The PDK used here is ASAP7 with modified .lib files: the timing, capacitance and power values were changed, while the .lef, .gds and wire RC files are unchanged. All results below are for the modified .lib, and differ from what the original PDK gives.

$ cat src/rtl/regfile_wb_bypass.sv
// regfile_wb_bypass
//   Decode-stage register file with NRD combinational read ports, a registered
//   write-back stage (optionally forwarded to reads), a load scoreboard that
//   flags load-use hazards, and a 16-bit immediate extender.
//
// Ports
//   clock, reset     rising-edge clock; synchronous active-high reset
//   i_rd_addr        NRD packed read addresses, port k at [k*ADDR_W +: ADDR_W]
//   o_rd_data        NRD packed read data,      port k at [k*DATA_W +: DATA_W]
//   i_imm_in         raw 16-bit immediate
//   i_imm_zext       1: zero-extend, 0: sign-extend
//   o_imm_out        extended immediate (combinational)
//   i_wb_valid       write-back request this cycle
//   i_wb_jal         link write: destination LINK_REG, data i_wb_link
//   i_wb_mem_to_reg  data select: 1 i_mem_data, 0 i_alu_result
//   i_wb_addr        destination when i_wb_jal=0
//   i_alu_result     execute result
//   i_mem_data       load / IO read data
//   i_wb_link        PC+4 from fetch
//   i_ld_issue       a load targeting i_ld_addr issues this cycle
//   i_ld_addr        load destination register
//   o_stall          load-use hazard on any read port
//
// Handshake: i_wb_valid and i_ld_issue are single-cycle strobes with no ready;
// the block accepts one write-back and one load issue on every rising edge
// where the strobe is high, and its payload is sampled only on that edge.
module regfile_wb_bypass #(
  parameter int DATA_W   = 32,
  parameter int NREGS    = 32,
  parameter int NRD      = 2,
  parameter int BYPASS   = 1,
  parameter int LINK_REG = 31,
  localparam int ADDR_W  = $clog2(NREGS)
) (
  input  logic                    clock,
  input  logic                    reset,
  input  logic [NRD*ADDR_W-1:0]   i_rd_addr,
  output logic [NRD*DATA_W-1:0]   o_rd_data,
  input  logic [15:0]             i_imm_in,
  input  logic                    i_imm_zext,
  output logic [DATA_W-1:0]       o_imm_out,
  input  logic                    i_wb_valid,
  input  logic                    i_wb_jal,
  input  logic                    i_wb_mem_to_reg,
  input  logic [ADDR_W-1:0]       i_wb_addr,
  input  logic [DATA_W-1:0]       i_alu_result,
  input  logic [DATA_W-1:0]       i_mem_data,
  input  logic [DATA_W-1:0]       i_wb_link,
  input  logic                    i_ld_issue,
  input  logic [ADDR_W-1:0]       i_ld_addr,
  output logic                    o_stall
);

  localparam logic [ADDR_W-1:0] LINK_A = ADDR_W'(LINK_REG);

  logic [DATA_W-1:0] r_regs [NREGS];
  logic [NREGS-1:0]  r_busy;
  logic              r_stg_v;
  logic [ADDR_W-1:0] r_stg_a;
  logic [DATA_W-1:0] r_stg_d;

  logic [DATA_W-1:0] w_wb_d;
  logic [ADDR_W-1:0] w_wb_a;
  logic              w_commit;
  logic [NREGS-1:0]  w_busy_nxt;
  logic [NRD-1:0]    w_port_stall;

  assign w_wb_d   = i_wb_jal ? i_wb_link : (i_wb_mem_to_reg ? i_mem_data : i_alu_result);
  assign w_wb_a   = i_wb_jal ? LINK_A : i_wb_addr;
  // Register 0 is hard-wired zero, so a staged write to it is simply dropped.
  assign w_commit = r_stg_v && (r_stg_a != '0);

  // Clear on commit first, then set on a new load, so a load issued on the
  // same edge that the previous value commits keeps the register busy.
  always_comb begin
    w_busy_nxt = r_busy;
    if (w_commit) w_busy_nxt[r_stg_a] = 1'b0;
    if (i_ld_issue && (i_ld_addr != '0)) w_busy_nxt[i_ld_addr] = 1'b1;
  end

  // Write-back stage: captured on edge N, committed to the array on edge N+1.
  always_ff @(posedge clock) begin
    if (reset) begin
      r_stg_v <= 1'b0;
      r_stg_a <= '0;
      r_stg_d <= '0;
    end else begin
      r_stg_v <= i_wb_valid;
      if (i_wb_valid) r_stg_a <= w_wb_a;
      r_stg_d <= w_wb_d;
    end
  end

  // Reset discards any pending stage entry instead of committing it.
  always_ff @(posedge clock) begin
    if (reset) begin
      for (int i = 0; i < NREGS; i++) r_regs[i] <= '0;
    end else if (w_commit) begin
      r_regs[r_stg_a] <= r_stg_d;
    end
  end

  always_ff @(posedge clock) begin
    if (reset) r_busy <= '0;
    else       r_busy <= w_busy_nxt;
  end

  // Per-port read: zero register, then forwarded stage data, then the array.
  // A forwarded hit also satisfies a pending load, so it masks the stall.
  for (genvar k = 0; k < NRD; k++) begin : g_rd
    logic [ADDR_W-1:0] w_a;
    logic              w_hit;
    assign w_a   = i_rd_addr[k*ADDR_W +: ADDR_W];
    assign w_hit = (BYPASS != 0) && r_stg_v && (r_stg_a == w_a);
    assign o_rd_data[k*DATA_W +: DATA_W] = (w_a == '0) ? '0 :
                                           (w_hit ? r_stg_d : r_regs[w_a]);
    assign w_port_stall[k] = (w_a != '0) && r_busy[w_a] && !w_hit;
  end

  assign o_stall = |w_port_stall;

  assign o_imm_out = i_imm_zext ? {{(DATA_W-16){1'b0}}, i_imm_in}
                                : {{(DATA_W-16){i_imm_in[15]}}, i_imm_in};

endmodule
$ cat config.mk
export PLATFORM = asap7
export DESIGN_NAME = regfile_wb_bypass
export DESIGN_NICKNAME = d
export VERILOG_FILES = /design/src/rtl/regfile_wb_bypass.sv
export SDC_FILE = /design/constraint.sdc
export NUM_CORES = 2
export LEC_CHECK = 0
export BC_NLDM_LIB_FILES = /design/modified/asap7sc7p5t_AO_RVT_FF_nldm_211120.lib /design/modified/asap7sc7p5t_INVBUF_RVT_FF_nldm_220122.lib /design/modified/asap7sc7p5t_OA_RVT_FF_nldm_211120.lib /design/modified/asap7sc7p5t_SIMPLE_RVT_FF_nldm_211120.lib /design/modified/asap7sc7p5t_SEQ_RVT_FF_nldm_220123.lib
export BUFFER_PORTS_ARGS = -buffer_cell BUFx2_ASAP7_75t_R
export CAP_MARGIN = 10
export CELL_PAD_IN_SITES_DETAIL_PLACEMENT = 1
export CELL_PAD_IN_SITES_GLOBAL_PLACEMENT = 1
export CORE_MARGIN = 2.5
export CORE_UTILIZATION = 45
export CORNER = BC
export CTS_BUF_LIST = BUFx4_ASAP7_75t_R
export DETAILED_ROUTE_END_ITERATION = 10
export GPL_TIMING_DRIVEN = 0
export PLACE_DENSITY_LB_ADDON = 0.1
export SLEW_MARGIN = 20
export SYNTH_ARGS = -nofsm -noshare
export SYNTH_HDL_FRONTEND = slang
export SYNTH_SLANG_ARGS = --single-unit
$ cat constraint.sdc
# times in ps, capacitances in fF
create_clock -name clock -period 360 [get_ports clock]
set_clock_uncertainty 20 [all_clocks]
set_input_delay 36 -clock clock [delete_from_list [all_inputs] [get_ports clock]]
set_output_delay 36 -clock clock [all_outputs]
set_load 1 [all_outputs]
$ cat asap7_excerpts/config.mk
# Some lines of asap7/config.mk
# The design's config.mk overrides what is set with ?=.
export DONT_USE_CELLS          = *x1p*_ASAP7* *xp*_ASAP7*
export DONT_USE_CELLS          += SDF* ICG*
export PLACE_DENSITY ?= 0.60
export MIN_ROUTING_LAYER       ?= M2
export MIN_CLK_ROUTING_LAYER   ?= M4
export MAX_ROUTING_LAYER       ?= M7
$ cat asap7_excerpts/tech.lef
# Some lines of asap7/lef/asap7_tech_1x_201209.lef
LAYER M1
  TYPE ROUTING ;
  DIRECTION VERTICAL ;
  PITCH 0.036 ;
  WIDTH 0.018 ;
END M1
LAYER M2
  TYPE ROUTING ;
  DIRECTION HORIZONTAL ;
  WIDTH 0.018 ;
  PITCH 0.045 0.036 ;
END M2
LAYER M3
  TYPE ROUTING ;
  DIRECTION VERTICAL ;
  PITCH 0.036 ;
  WIDTH 0.018 ;
END M3
LAYER M4
  TYPE ROUTING ;
  DIRECTION HORIZONTAL ;
  PITCH 0.048 ;
  WIDTH 0.024 ;
END M4
LAYER M5
  TYPE ROUTING ;
  DIRECTION VERTICAL ;
  PITCH 0.048 ;
  WIDTH 0.024 ;
END M5
LAYER M6
  TYPE ROUTING ;
  DIRECTION HORIZONTAL ;
  PITCH 0.064 ;
  WIDTH 0.032 ;
END M6
LAYER M7
  TYPE ROUTING ;
  DIRECTION VERTICAL ;
  PITCH 0.064 ;
  WIDTH 0.032 ;
  TYPE ROUTING ;
  DIRECTION VERTICAL ;
END M7
# Some lines of asap7/lef/asap7sc7p5t_28_R_1x_220121a.lef
SITE asap7sc7p5t
  CLASS CORE ;
  SIZE 0.054 BY 0.270 ;
END asap7sc7p5t
$ cat asap7_excerpts/setRC.tcl
# Some lines of asap7/setRC.tcl
# Resistance in kohm and capacitance in fF, per um of wire. Final timing uses extracted values instead.
set_layer_rc -layer M2 -resistance 4.62311E-02 -capacitance 1.84542E-01
set_layer_rc -layer M3 -resistance 3.63251E-02 -capacitance 1.53955E-01
set_layer_rc -layer M4 -resistance 2.03083E-02 -capacitance 1.89434E-01
set_layer_rc -layer M5 -resistance 1.93005E-02 -capacitance 1.71593E-01
set_layer_rc -layer M6 -resistance 1.18619E-02 -capacitance 1.76146E-01
set_layer_rc -layer M7 -resistance 1.25311E-02 -capacitance 1.47030E-01
set_wire_rc -signal -resistance 3.23151E-02 -capacitance 1.73323E-01
set_wire_rc -clock -resistance 5.13971E-02 -capacitance 1.44549E-01
$ cat asap7_excerpts/modified/cells.lib
/* modified .lib: these are not the original PDK's values */
/* Excerpt of the modified library that the flow read. Cells: for some kinds of gate, the type with
   the most total area after synthesis. It also covers part of the worst setup path after layout.
   Delay tables are given for some arcs of that path, cut to the rows and columns near its slews and
   loads. The other tables are samples, cut to their first index points. All files have the units
   and conditions of the first. Everything else is left out. */
/* /design/modified/asap7sc7p5t_AO_RVT_FF_nldm_211120.lib (modified) */
library (asap7sc7p5t_AO_RVT_FF_nldm_211120) {
  delay_model : table_lookup;
  capacitive_load_unit (1,ff);
  leakage_power_unit : "1pW";
  time_unit : "1ps";
  voltage_unit : "1V";
  nom_voltage : 0.77;
  lu_table_template (delay_template_7x7_x1) {
    variable_1 : input_net_transition;
    variable_2 : total_output_net_capacitance;
  }
  cell (AO21x1_ASAP7_75t_R) {
    area : 0.08748;
    leakage_power () {
      value : 48.3889;
    }
    pin (Y) {
      direction : output;
      function : "(A1 * A2) + (B)";
    }
    pin (A1) {
      direction : input;
      capacitance : 0.570407;
    }
    pin (A2) {
      direction : input;
      capacitance : 0.583439;
    }
    pin (B) {
      direction : input;
      capacitance : 0.583706;
    }
  }
  cell (AOI211x1_ASAP7_75t_R) {
    area : 0.17496;
    pin (Y) {
      direction : output;
      function : "(!A1 * !B * !C) + (!A2 * !B * !C)";
      timing () {
        related_pin : "A1";
        timing_sense : negative_unate;
        timing_type : combinational;
        cell_fall (delay_template_7x7_x1) {
          index_1 ("10, 20, 40");
          index_2 ("2.88, 5.76, 11.52");
          values ( \
            "20.208, 31.3133, 53.46", \
            "22.0608, 33.2484, 55.4349", \
            "25.7728, 37.1599, 59.3123" \
          );
        }
      }
    }
    pin (A1) {
      direction : input;
      capacitance : 0.842508;
    }
    pin (A2) {
      direction : input;
      capacitance : 0.91724;
    }
    pin (B) {
      direction : input;
      capacitance : 0.897067;
    }
    pin (C) {
      direction : input;
      capacitance : 0.974906;
    }
  }
}
/* /design/modified/asap7sc7p5t_INVBUF_RVT_FF_nldm_220122.lib (modified) */
library (asap7sc7p5t_INVBUF_RVT_FF_nldm_211120) {
  lu_table_template (delay_template_7x7_x1) {
    variable_1 : input_net_transition;
    variable_2 : total_output_net_capacitance;
  }
  cell (BUFx2_ASAP7_75t_R) {
    area : 0.0729;
    leakage_power () {
      value : 53.0569;
    }
    pin (Y) {
      direction : output;
      function : "A";
      timing () {
        related_pin : "A";
        timing_sense : positive_unate;
        timing_type : combinational;
        cell_rise (delay_template_7x7_x1) {
          index_1 ("10, 20, 40, 80");
          index_2 ("11.52, 23.04, 46.08");
          values ( \
            "22.8353, 35.0358, 59.3468", \
            "25.0007, 37.2099, 61.5178", \
            "28.0978, 40.3123, 64.6164", \
            "32.0622, 44.351, 68.6762" \
          );
        }
      }
    }
    pin (A) {
      direction : input;
      capacitance : 0.617435;
    }
  }
  cell (INVx1_ASAP7_75t_R) {
    area : 0.04374;
    leakage_power () {
      value : 31.9639;
    }
    pin (Y) {
      direction : output;
      function : "!A";
      timing () {
        related_pin : "A";
        timing_sense : negative_unate;
        timing_type : combinational;
        cell_rise (delay_template_7x7_x1) {
          index_1 ("20, 40");
          index_2 ("5.76, 11.52");
          values ( \
            "15.6274, 25.5497", \
            "20.2017, 30.2813" \
          );
        }
      }
    }
    pin (A) {
      direction : input;
      capacitance : 0.881994;
    }
  }
}
/* /design/modified/asap7sc7p5t_OA_RVT_FF_nldm_211120.lib (modified) */
library (asap7sc7p5t_OA_RVT_FF_nldm_211120) {
  lu_table_template (delay_template_7x7_x1) {
    variable_1 : input_net_transition;
    variable_2 : total_output_net_capacitance;
  }
  power_lut_template (power_template_7x7_x1) {
    variable_1 : input_transition_time;
    variable_2 : total_output_net_capacitance;
  }
  cell (OAI22x1_ASAP7_75t_R) {
    area : 0.1458;
    leakage_power () {
      value : 78.0507;
    }
    pin (Y) {
      direction : output;
      function : "(!A1 * !A2) + (!B1 * !B2)";
      timing () {
        related_pin : "A1";
        timing_sense : negative_unate;
        timing_type : combinational;
        cell_rise (delay_template_7x7_x1) {
          index_1 ("5, 10");
          index_2 ("0.72, 1.44");
          values ( \
            "6.96981, 8.83217", \
            "7.99909, 9.85599" \
          );
        }
      }
      internal_power () {
        related_pin : "B2";
        when : "(!A1 * A2 * !B1)";
        rise_power (power_template_7x7_x1) {
          index_1 ("5, 10");
          index_2 ("0.72, 1.44, 2.88");
          values ( \
            "0.423437, 0.424561, 0.427259", \
            "0.416181, 0.416528, 0.421268" \
          );
        }
      }
    }
    pin (A1) {
      direction : input;
      capacitance : 1.43717;
    }
    pin (A2) {
      direction : input;
      capacitance : 1.60223;
    }
    pin (B1) {
      direction : input;
      capacitance : 1.32527;
    }
    pin (B2) {
      direction : input;
      capacitance : 1.49911;
    }
  }
}
/* /design/modified/asap7sc7p5t_SIMPLE_RVT_FF_nldm_211120.lib (modified) */
library (asap7sc7p5t_SIMPLE_RVT_FF_nldm_250407) {
  lu_table_template (delay_template_7x7) {
    variable_1 : input_net_transition;
    variable_2 : total_output_net_capacitance;
  }
  power_lut_template (power_template_7x7) {
    variable_1 : input_transition_time;
    variable_2 : total_output_net_capacitance;
  }
  cell (AND2x2_ASAP7_75t_R) {
    area : 0.08748;
    cell_leakage_power : 63.9726;
    leakage_power () {
      value : 63.9726;
    }
    pin (Y) {
      direction : output;
      function : "(A * B)";
    }
    pin (A) {
      direction : input;
      capacitance : 0.537251;
    }
    pin (B) {
      direction : input;
      capacitance : 0.54816;
    }
  }
  cell (AND3x1_ASAP7_75t_R) {
    area : 0.08748;
    pin (Y) {
      direction : output;
      function : "(A * B * C)";
      timing () {
        related_pin : "B";
        timing_sense : positive_unate;
        timing_type : combinational;
        cell_fall (delay_template_7x7) {
          index_1 ("10, 20, 40");
          index_2 ("5.76, 11.52");
          values ( \
            "23.4481, 36.1223", \
            "26.0865, 38.767", \
            "29.744, 42.4553" \
          );
        }
      }
    }
    pin (A) {
      direction : input;
      capacitance : 0.620656;
    }
    pin (B) {
      direction : input;
      capacitance : 0.581825;
    }
    pin (C) {
      direction : input;
      capacitance : 0.613146;
    }
  }
  cell (NAND2x1_ASAP7_75t_R) {
    area : 0.08748;
    cell_leakage_power : 68.6414;
    leakage_power () {
      value : 68.6414;
    }
    pin (Y) {
      direction : output;
      function : "(!A) + (!B)";
      timing () {
        related_pin : "A";
        timing_sense : negative_unate;
        timing_type : combinational;
        cell_rise (delay_template_7x7) {
          index_1 ("5, 10, 20");
          index_2 ("0.72, 1.44");
          values ( \
            "7.057, 8.87905", \
            "8.54852, 10.3815", \
            "11.1878, 13.3687" \
          );
        }
      }
      internal_power () {
        related_pin : "B";
        rise_power (power_template_7x7) {
          index_1 ("5, 10, 20");
          index_2 ("0.72, 1.44, 2.88");
          values ( \
            "0.230503, 0.252014, 0.271697", \
            "0.210232, 0.228896, 0.250604", \
            "0.203066, 0.214231, 0.22921" \
          );
        }
      }
    }
    pin (A) {
      direction : input;
      capacitance : 1.33794;
    }
    pin (B) {
      direction : input;
      capacitance : 1.33988;
    }
  }
  cell (NOR2x1_ASAP7_75t_R) {
    area : 0.08748;
    cell_leakage_power : 31.6523;
    leakage_power () {
      value : 31.6523;
    }
    pin (Y) {
      direction : output;
      function : "(!A * !B)";
      timing () {
        related_pin : "A";
        timing_sense : negative_unate;
        timing_type : combinational;
        cell_rise (delay_template_7x7) {
          index_1 ("5, 10");
          index_2 ("0.72, 1.44");
          values ( \
            "6.72714, 8.60009", \
            "7.93548, 9.86821" \
          );
        }
      }
    }
    pin (A) {
      direction : input;
      capacitance : 1.13302;
    }
    pin (B) {
      direction : input;
      capacitance : 1.14836;
    }
  }
  cell (OR3x1_ASAP7_75t_R) {
    area : 0.08748;
    cell_leakage_power : 64.798;
    leakage_power () {
      value : 64.798;
    }
    pin (Y) {
      direction : output;
      function : "(A) + (B) + (C)";
      timing () {
        related_pin : "A";
        timing_sense : positive_unate;
        timing_type : combinational;
        cell_fall (delay_template_7x7) {
          index_1 ("20, 40");
          index_2 ("1.44, 2.88, 5.76");
          values ( \
            "21.4296, 25.1356, 31.5679", \
            "25.3801, 29.1815, 35.7441" \
          );
        }
      }
    }
    pin (A) {
      direction : input;
      capacitance : 0.614473;
    }
    pin (B) {
      direction : input;
      capacitance : 0.576396;
    }
    pin (C) {
      direction : input;
      capacitance : 0.607492;
    }
  }
  cell (OR4x1_ASAP7_75t_R) {
    area : 0.10206;
    pin (Y) {
      direction : output;
      function : "(A) + (B) + (C) + (D)";
      timing () {
        related_pin : "B";
        timing_sense : positive_unate;
        timing_type : combinational;
        cell_fall (delay_template_7x7) {
          index_1 ("40, 80");
          index_2 ("1.44, 2.88");
          values ( \
            "29.2807, 33.4344", \
            "34.6223, 38.8798" \
          );
        }
      }
    }
    pin (A) {
      direction : input;
      capacitance : 0.617514;
    }
    pin (B) {
      direction : input;
      capacitance : 0.576826;
    }
    pin (C) {
      direction : input;
      capacitance : 0.575594;
    }
    pin (D) {
      direction : input;
      capacitance : 0.592616;
    }
  }
  cell (XNOR2x2_ASAP7_75t_R) {
    area : 0.16038;
    cell_leakage_power : 146.647;
    leakage_power () {
      value : 146.647;
    }
    pin (Y) {
      direction : output;
      function : "(A * B) + (!A * !B)";
      timing () {
        related_pin : "A";
        timing_sense : non_unate;
        timing_type : combinational;
        cell_rise (delay_template_7x7) {
          index_1 ("5, 10, 20");
          index_2 ("1.44, 2.88, 5.76");
          values ( \
            "21.5647, 23.9228, 28.1564", \
            "22.7663, 25.13, 29.3594", \
            "24.8694, 27.2301, 31.4704" \
          );
        }
      }
    }
    pin (A) {
      direction : input;
      capacitance : 1.07142;
    }
    pin (B) {
      direction : input;
      capacitance : 1.0042;
    }
  }
}
/* /design/modified/asap7sc7p5t_SEQ_RVT_FF_nldm_220123.lib (modified) */
library (asap7sc7p5t_SEQ_RVT_FF_nldm_220123) {
  lu_table_template (delay_template_7x7) {
    variable_1 : input_net_transition;
    variable_2 : total_output_net_capacitance;
  }
  power_lut_template (passive_power_template_7x1) {
    variable_1 : input_transition_time;
  }
  cell (DFFHQNx1_ASAP7_75t_R) {
    area : 0.2916;
    leakage_power () {
      value : 116.037;
    }
    pin (QN) {
      direction : output;
      function : "IQN";
      timing () {
        related_pin : "CLK";
        timing_sense : non_unate;
        timing_type : rising_edge;
        cell_rise (delay_template_7x7) {
          index_1 ("5, 10, 20");
          index_2 ("0.72, 1.44");
          values ( \
            "21.6031, 23.7352", \
            "22.6098, 24.7164", \
            "24.2507, 26.384" \
          );
        }
      }
    }
    pin (CLK) {
      direction : input;
      capacitance : 0.589871;
      internal_power () {
        when : "(!D * !QN)";
        fall_power (passive_power_template_7x1) {
          index_1 ("5, 10, 20");
          values ( \
            "0.503657, 0.499592, 0.495973" \
          );
        }
      }
    }
    pin (D) {
      direction : input;
      capacitance : 0.702125;
    }
    ff (IQN,IQNN) {
      clocked_on : "CLK";
      next_state : "!D";
    }
  }
}
# results with the modified .lib
# Word-level counts from Yosys, hierarchy flattened
# Memory sizes are Yosys's and may differ from the RTL's.
# Cells that the tools add are included.
# word_totals
ff_bits,70
ramBits,1024
output_inout_bits,97
mem_count,1
# memory_table
memory,words,width,rd,rd_clocked_by_memory_dff,wr,line_no,source
r_regs,32,32,2,0,32,56,logic [DATA_W-1:0] r_regs [NREGS];
# classes
order_cmp,6
eq_ne,2
n_mux,26
bitwise_logic,3
reduce_logical,20
# ops
operator,count
$mux W32,10
$and A32 B32 Y32,1
$not A32 Y32,1
$or A32 B32 Y32,1
$reduce_or A32 Y1,1
$lt A5 B6 Y1 const B,4
$reduce_bool A5 Y1,4
$bmux W1 S5,2
$demux W1 S5,2
$eq A5 B5 Y1,2
$ge A5 B1 Y1 const B,2
$logic_and A1 B1 Y1,10
$logic_not A5 Y1,2
$mux W1,10
$mux W5,2
$logic_not A1 Y1,2
$reduce_or A2 Y1,1

# Longest topological paths before layout
# logic_depth
depth_word,9
ltp_mapped,10
depth_no_buf,6

# Worst setup path before layout
# Ideal clock, no wire load.
# synth_timing
path_kind,input to output
start,in i_rd_addr[1]
end,out o_rd_data[30]
arrival_ps,186.3
t_required_ps,304.0
slack_ps,117.7
stages,9
n_path_buf,4
path_cell_list,BUFx3 BUFx6f BUFx3 BUFx3 NAND2x1 OA211x2 OA33x2 AO32x1 OR2x2
# synth_via
elab_chain_len,4
# synth_lines
element,line_no,source
"start, declared",37,"input logic [NRD*ADDR_W-1:0] i_rd_addr,"
"parallel branches: the longest is 3 deep, another holds $mem_v2 Z32 W32",--,
$mux W32 *,115,assign o_rd_data[k*DATA_W +: DATA_W] = (w_a == '0) ? '0 :
"end, declared",38,"output logic [NRD*DATA_W-1:0] o_rd_data,"
# Every way passes the cells marked *.

# Worst setup path in the final report
# layout_timing
start,in i_rd_addr[1]
end,out o_rd_data[19]
# The elaborated chain is that of the path after synthesis.

# The excerpt's cells in the synthesized netlist
# synth_cells_by_type
cell,count,area_um2
DFFHQNx1,1061,309.388
OAI22x1,857,124.951
NAND2x1,745,65.173
BUFx2,675,49.208
AO21x1,401,35.079
INVx1,561,24.538
AND2x2,268,23.445
OR3x1,249,21.783
AND3x1,209,18.283
OR4x1,152,15.513
AOI211x1,32,5.599
NOR2x1,30,2.624
XNOR2x2,3,0.481
other types (26),1530,175.864
total,6773,871.928

# Worst setup path after layout, arc by arc
# With extracted wires. A load is pins plus wire; the timer also models wire resistance, so a delay can differ from the table's value at that load.
# layout_launch
path_kind,input to output
port_arrival_ps,36.0
# layout_path_arcs
cell,pins,edges,input_wire_delay_ps,input_slew_ps,fanout,output_load_fF,cell_delay_ps
BUFx3,A -> Y,fall -> fall,0.4,1.4,7,12.88,12.6
INVx1,A -> Y,fall -> rise,8.5,33.5,6,8.46,21.8
BUFx2,A -> Y,rise -> rise,1.6,39.5,10,15.51,27.9
BUFx3,A -> Y,rise -> rise,9.2,51.1,10,16.08,26.4
BUFx3,A -> Y,rise -> rise,4.1,32.8,10,15.26,23.2
AOI211x1,A1 -> Y,rise -> fall,4.5,32.1,1,4.01,28.2
OR4x1,B -> Y,fall -> fall,1.7,46.2,1,2.44,32.7
AND3x1,B -> Y,fall -> fall,0.8,17.7,1,5.93,25.0
OR3x1,A -> Y,fall -> fall,2.0,32.4,1,4.52,30.9
BUFx2,A -> Y,fall -> fall,1.1,25.5,1,2.18,16.3
# layout_path_end
arrival_ps,315.5
t_required_ps,304.0
slack_ps,-11.5

# results with the modified .lib
==> flow_metrics.env <==
export IMPL_reg2reg_from="r_stg_v"
export IMPL_finalWirelength_mm=50.3
export IMPL_synthCells=6773
export IMPL_m3_length_mm=21.5
export IMPL_powerDensity_nw_per_um2=9450
export IMPL_io_pins=236
export IMPL_final_cell_mix="1,276 x BUFx2, 1,060 x DFFHQNx1, 857 x OAI22x1, 791 x OA211x2, 745 x NAND2x1"
export IMPL_startpoint="i_rd_addr[1]"
export IMPL_end_kind="output port"
export IMPL_synthArstFlopShare=0
export IMPL_die_area_sq_um=2400
export IMPL_setup_tns_final_ps=-69.3
export IMPL_slew_headroom=0.534
export IMPL_fin_crit_sh=1.03
export IMPL_cp_cell_sequence="BUFx3 -> INVx1 -> BUFx2 -> BUFx3 -> BUFx3 -> AOI211x1 -> OR4x1 -> AND3x1 -> OR3x1 -> BUFx2"
export IMPL_cpMostUsedCell="BUFx3"
export IMPL_numPortBuffers=212
export IMPL_slew_viol_final=0
export IMPL_cts_root_buf="BUFx4"
export IMPL_cap_violations=0
export IMPL_syn_cell_area_sq_um=872
export IMPL_numCtsBuffers=191
export IMPL_violations="negative setup slack"
export IMPL_gr_total_overflow=0
export IMPL_critPathTopFamily="buffers and inverters"
export IMPL_hp_start="r_regs[12][14]"
export IMPL_peakVddDrop_mv=3.15
export IMPL_gp_congestion=0.754
export IMPL_drive_gt1_frac=0.404
export IMPL_grt_pass1_wl_mm=62.6
export IMPL_critPathBufInv=6
export IMPL_clock_latency_ps=90
export IMPL_fmax_mhz=2690
export IMPL_diodes=0
export IMPL_dr_pass1_iters=6
export IMPL_synth_ff_type="DFFHQNx1"
export IMPL_dpl_hpwl_mm=36.9
export IMPL_worst_hold_slack_ps=5.27
export IMPL_track_usage=0.240
export IMPL_area_growth_pct=10.1
export IMPL_period_minus_slack_ps=371
export IMPL_finalInstanceArea_sq_um=960
export IMPL_cts_tree="built"
export IMPL_clock_path_buffers=3
export IMPL_m4WireLength_mm=10.2
export IMPL_cts_sink_count=1061
export IMPL_h_tree_depth=4
export IMPL_yosysSeqAreaShare=0.355
export IMPL_finalHoldViolCount=0
export IMPL_synth_cell_types=39
export IMPL_die_y_microns=49.0
export IMPL_tightest_slew_ps=149
export IMPL_vias=87391
export IMPL_worstPathRequired_ps=304
export IMPL_grt_max_degree=17
export IMPL_status="finished with violations"
export IMPL_wl_m2_mm=13.6
export IMPL_critPathMaxStageDelay_ps=33
export IMPL_rsz0062_at_grt="no"
export IMPL_final_common_cell="BUFx2"
export IMPL_arrival_ps=315
export IMPL_viasPerCell=10.8
export IMPL_post_route_drc_count=0
export IMPL_drt_initial_drc_count=2801
export IMPL_top_layer_used="M7"
export IMPL_layout_setup_ws_ps=-11.5
export IMPL_placeableCoreArea_sq_um=1920
export IMPL_cpMaxStageDelayCell="OR4x1"
export IMPL_leakage_uw=0.439
export IMPL_setup_viol=12
export IMPL_placed_cell_area_sq_um=899
export IMPL_worstSetupPathType="in2out"
export IMPL_post_place_ws_ps=-2.60
export IMPL_min_path_type="reg2reg"
export IMPL_nNetsFinal=7718
export IMPL_start_kind="input pin"
export IMPL_fill_cells=13154
export IMPL_grt_pass1_vias=70363
export IMPL_die_w_microns=49.0
export IMPL_ant_nets=0
export IMPL_avgSynthCellArea_sq_um=0.129
export IMPL_path_clk_slew_ps=11
export IMPL_wl_per_cell_microns=6.20
export IMPL_rows=162
export IMPL_yosys_warnings=1
export IMPL_synth_fp_nets=6912
export IMPL_synth_seq_cells=1061
export IMPL_initial_core_util=0.454
export IMPL_cp_max_fo=10
final timing paths:
path / to / cells past startpoint / slack [ps]
max: o_rd_data[19] / 10 / -11
min: r_regs[12][14] / 1 / 5
max reg2reg: r_regs[28][26] / 6 / 104
min reg2reg: r_regs[12][14] / 1 / 5
layout make-up:
type / instances / area, sq um / share of cell area
multi-input combinational: 4304 / 473 / 0.493
sequential: 1061 / 309 / 0.322
buffer: 844 / 65.5 / 0.0682
timing repair buffer: 613 / 44.7 / 0.0466
clock buffer: 276 / 28.2 / 0.0293
inverter: 564 / 24.7 / 0.0257
tap: 406 / 11.8 / 0.0123
clock inverter: 49 / 2.48 / 0.00258
sequential cells by signal, summed over array words and instances (netlist names):
register	flops
r_busy	31
r_stg_a	5
r_stg_d	32
r_regs	992
r_stg_v	1
cells in the mapped netlist, drive strengths merged (19+ instances only):
cell    instances  area [sq um]
OR4           152          15.5
OR3           249          21.8
AO21          401          35.1
AND2          268          23.4
OA211         791          92.3
OR2            83          7.26
DFFHQN       1061           309
AND3          209          18.3
AO221          60          8.75
AOI211         32          5.60
NAND2         745          65.2
AOI22          45          6.56
OAI21          82          9.56
OA21          171          17.5
OAI22         857           125
NOR2           31          2.77
AOI221         19          3.88
AO32           35          4.08
INV           564          24.7
BUF           844          65.2
per-layer routing:
| layer | track usage | up-vias |
|---|---|---|
| M1 | - | 26033 |
| M2 | 0.432 | 47848 |
| M3 | 0.442 | 10814 |
| M4 | 0.182 | 2467 |
| M5 | 0.132 | 215 |
| M6 | 0.00646 | 14 |
| M7 | 0.000276 | - |
kinds of logic (layout without fill, tap and decap cells):
logic type / after synthesis / count (layout) / synth area share
AOI/OAI and AO/OA: 2538 / 2538 / 0.361
DFF: 1061 / 1061 / 0.355
buffers and inverters: 1408 / 2346 / 0.103
xor gates and xnor gates: 5 / 5 / 0.000920
and+or+nand+nor: 1761 / 1761 / 0.180
worst reg2reg max path, stage by stage (launching register included):
cell and delay, ps:
DFFHQNx1 32, BUFx2 26, OR4x1 25, BUFx2 24, NOR2x1 53, BUFx2 41
OA211x2 25
power by group:
part | internal, uW | total (uW) | switching [uW]
clock network | 1730 | 3710 | 1980
logic | 671 | 2240 | 1570
registers | 3100 | 3120 | 26.1
total | 5500 | 9070 | 3570
repair_timing:
action                                 CTS  global route
setup buffers                            3             0
endpoints found under the hold margin  141             0
setup endpoints to repair               32            24
gates resized for setup                 11            18
hold buffers                           398             0
pin swaps                                3             5
stage by stage:
stage / std cells / power [uW] / utilization
final: 8117 / 9070 / 0.499
after detailed placement: 7391 / 5220 / 0.468
after global placement: 7391 / 5220 / 0.468
after global routing: 8117 / 9100 / 0.499
after floorplan: 6773 / 4530 / -
after CTS: 8117 / 8850 / 0.499
Power figures use the tool's default switching activity.
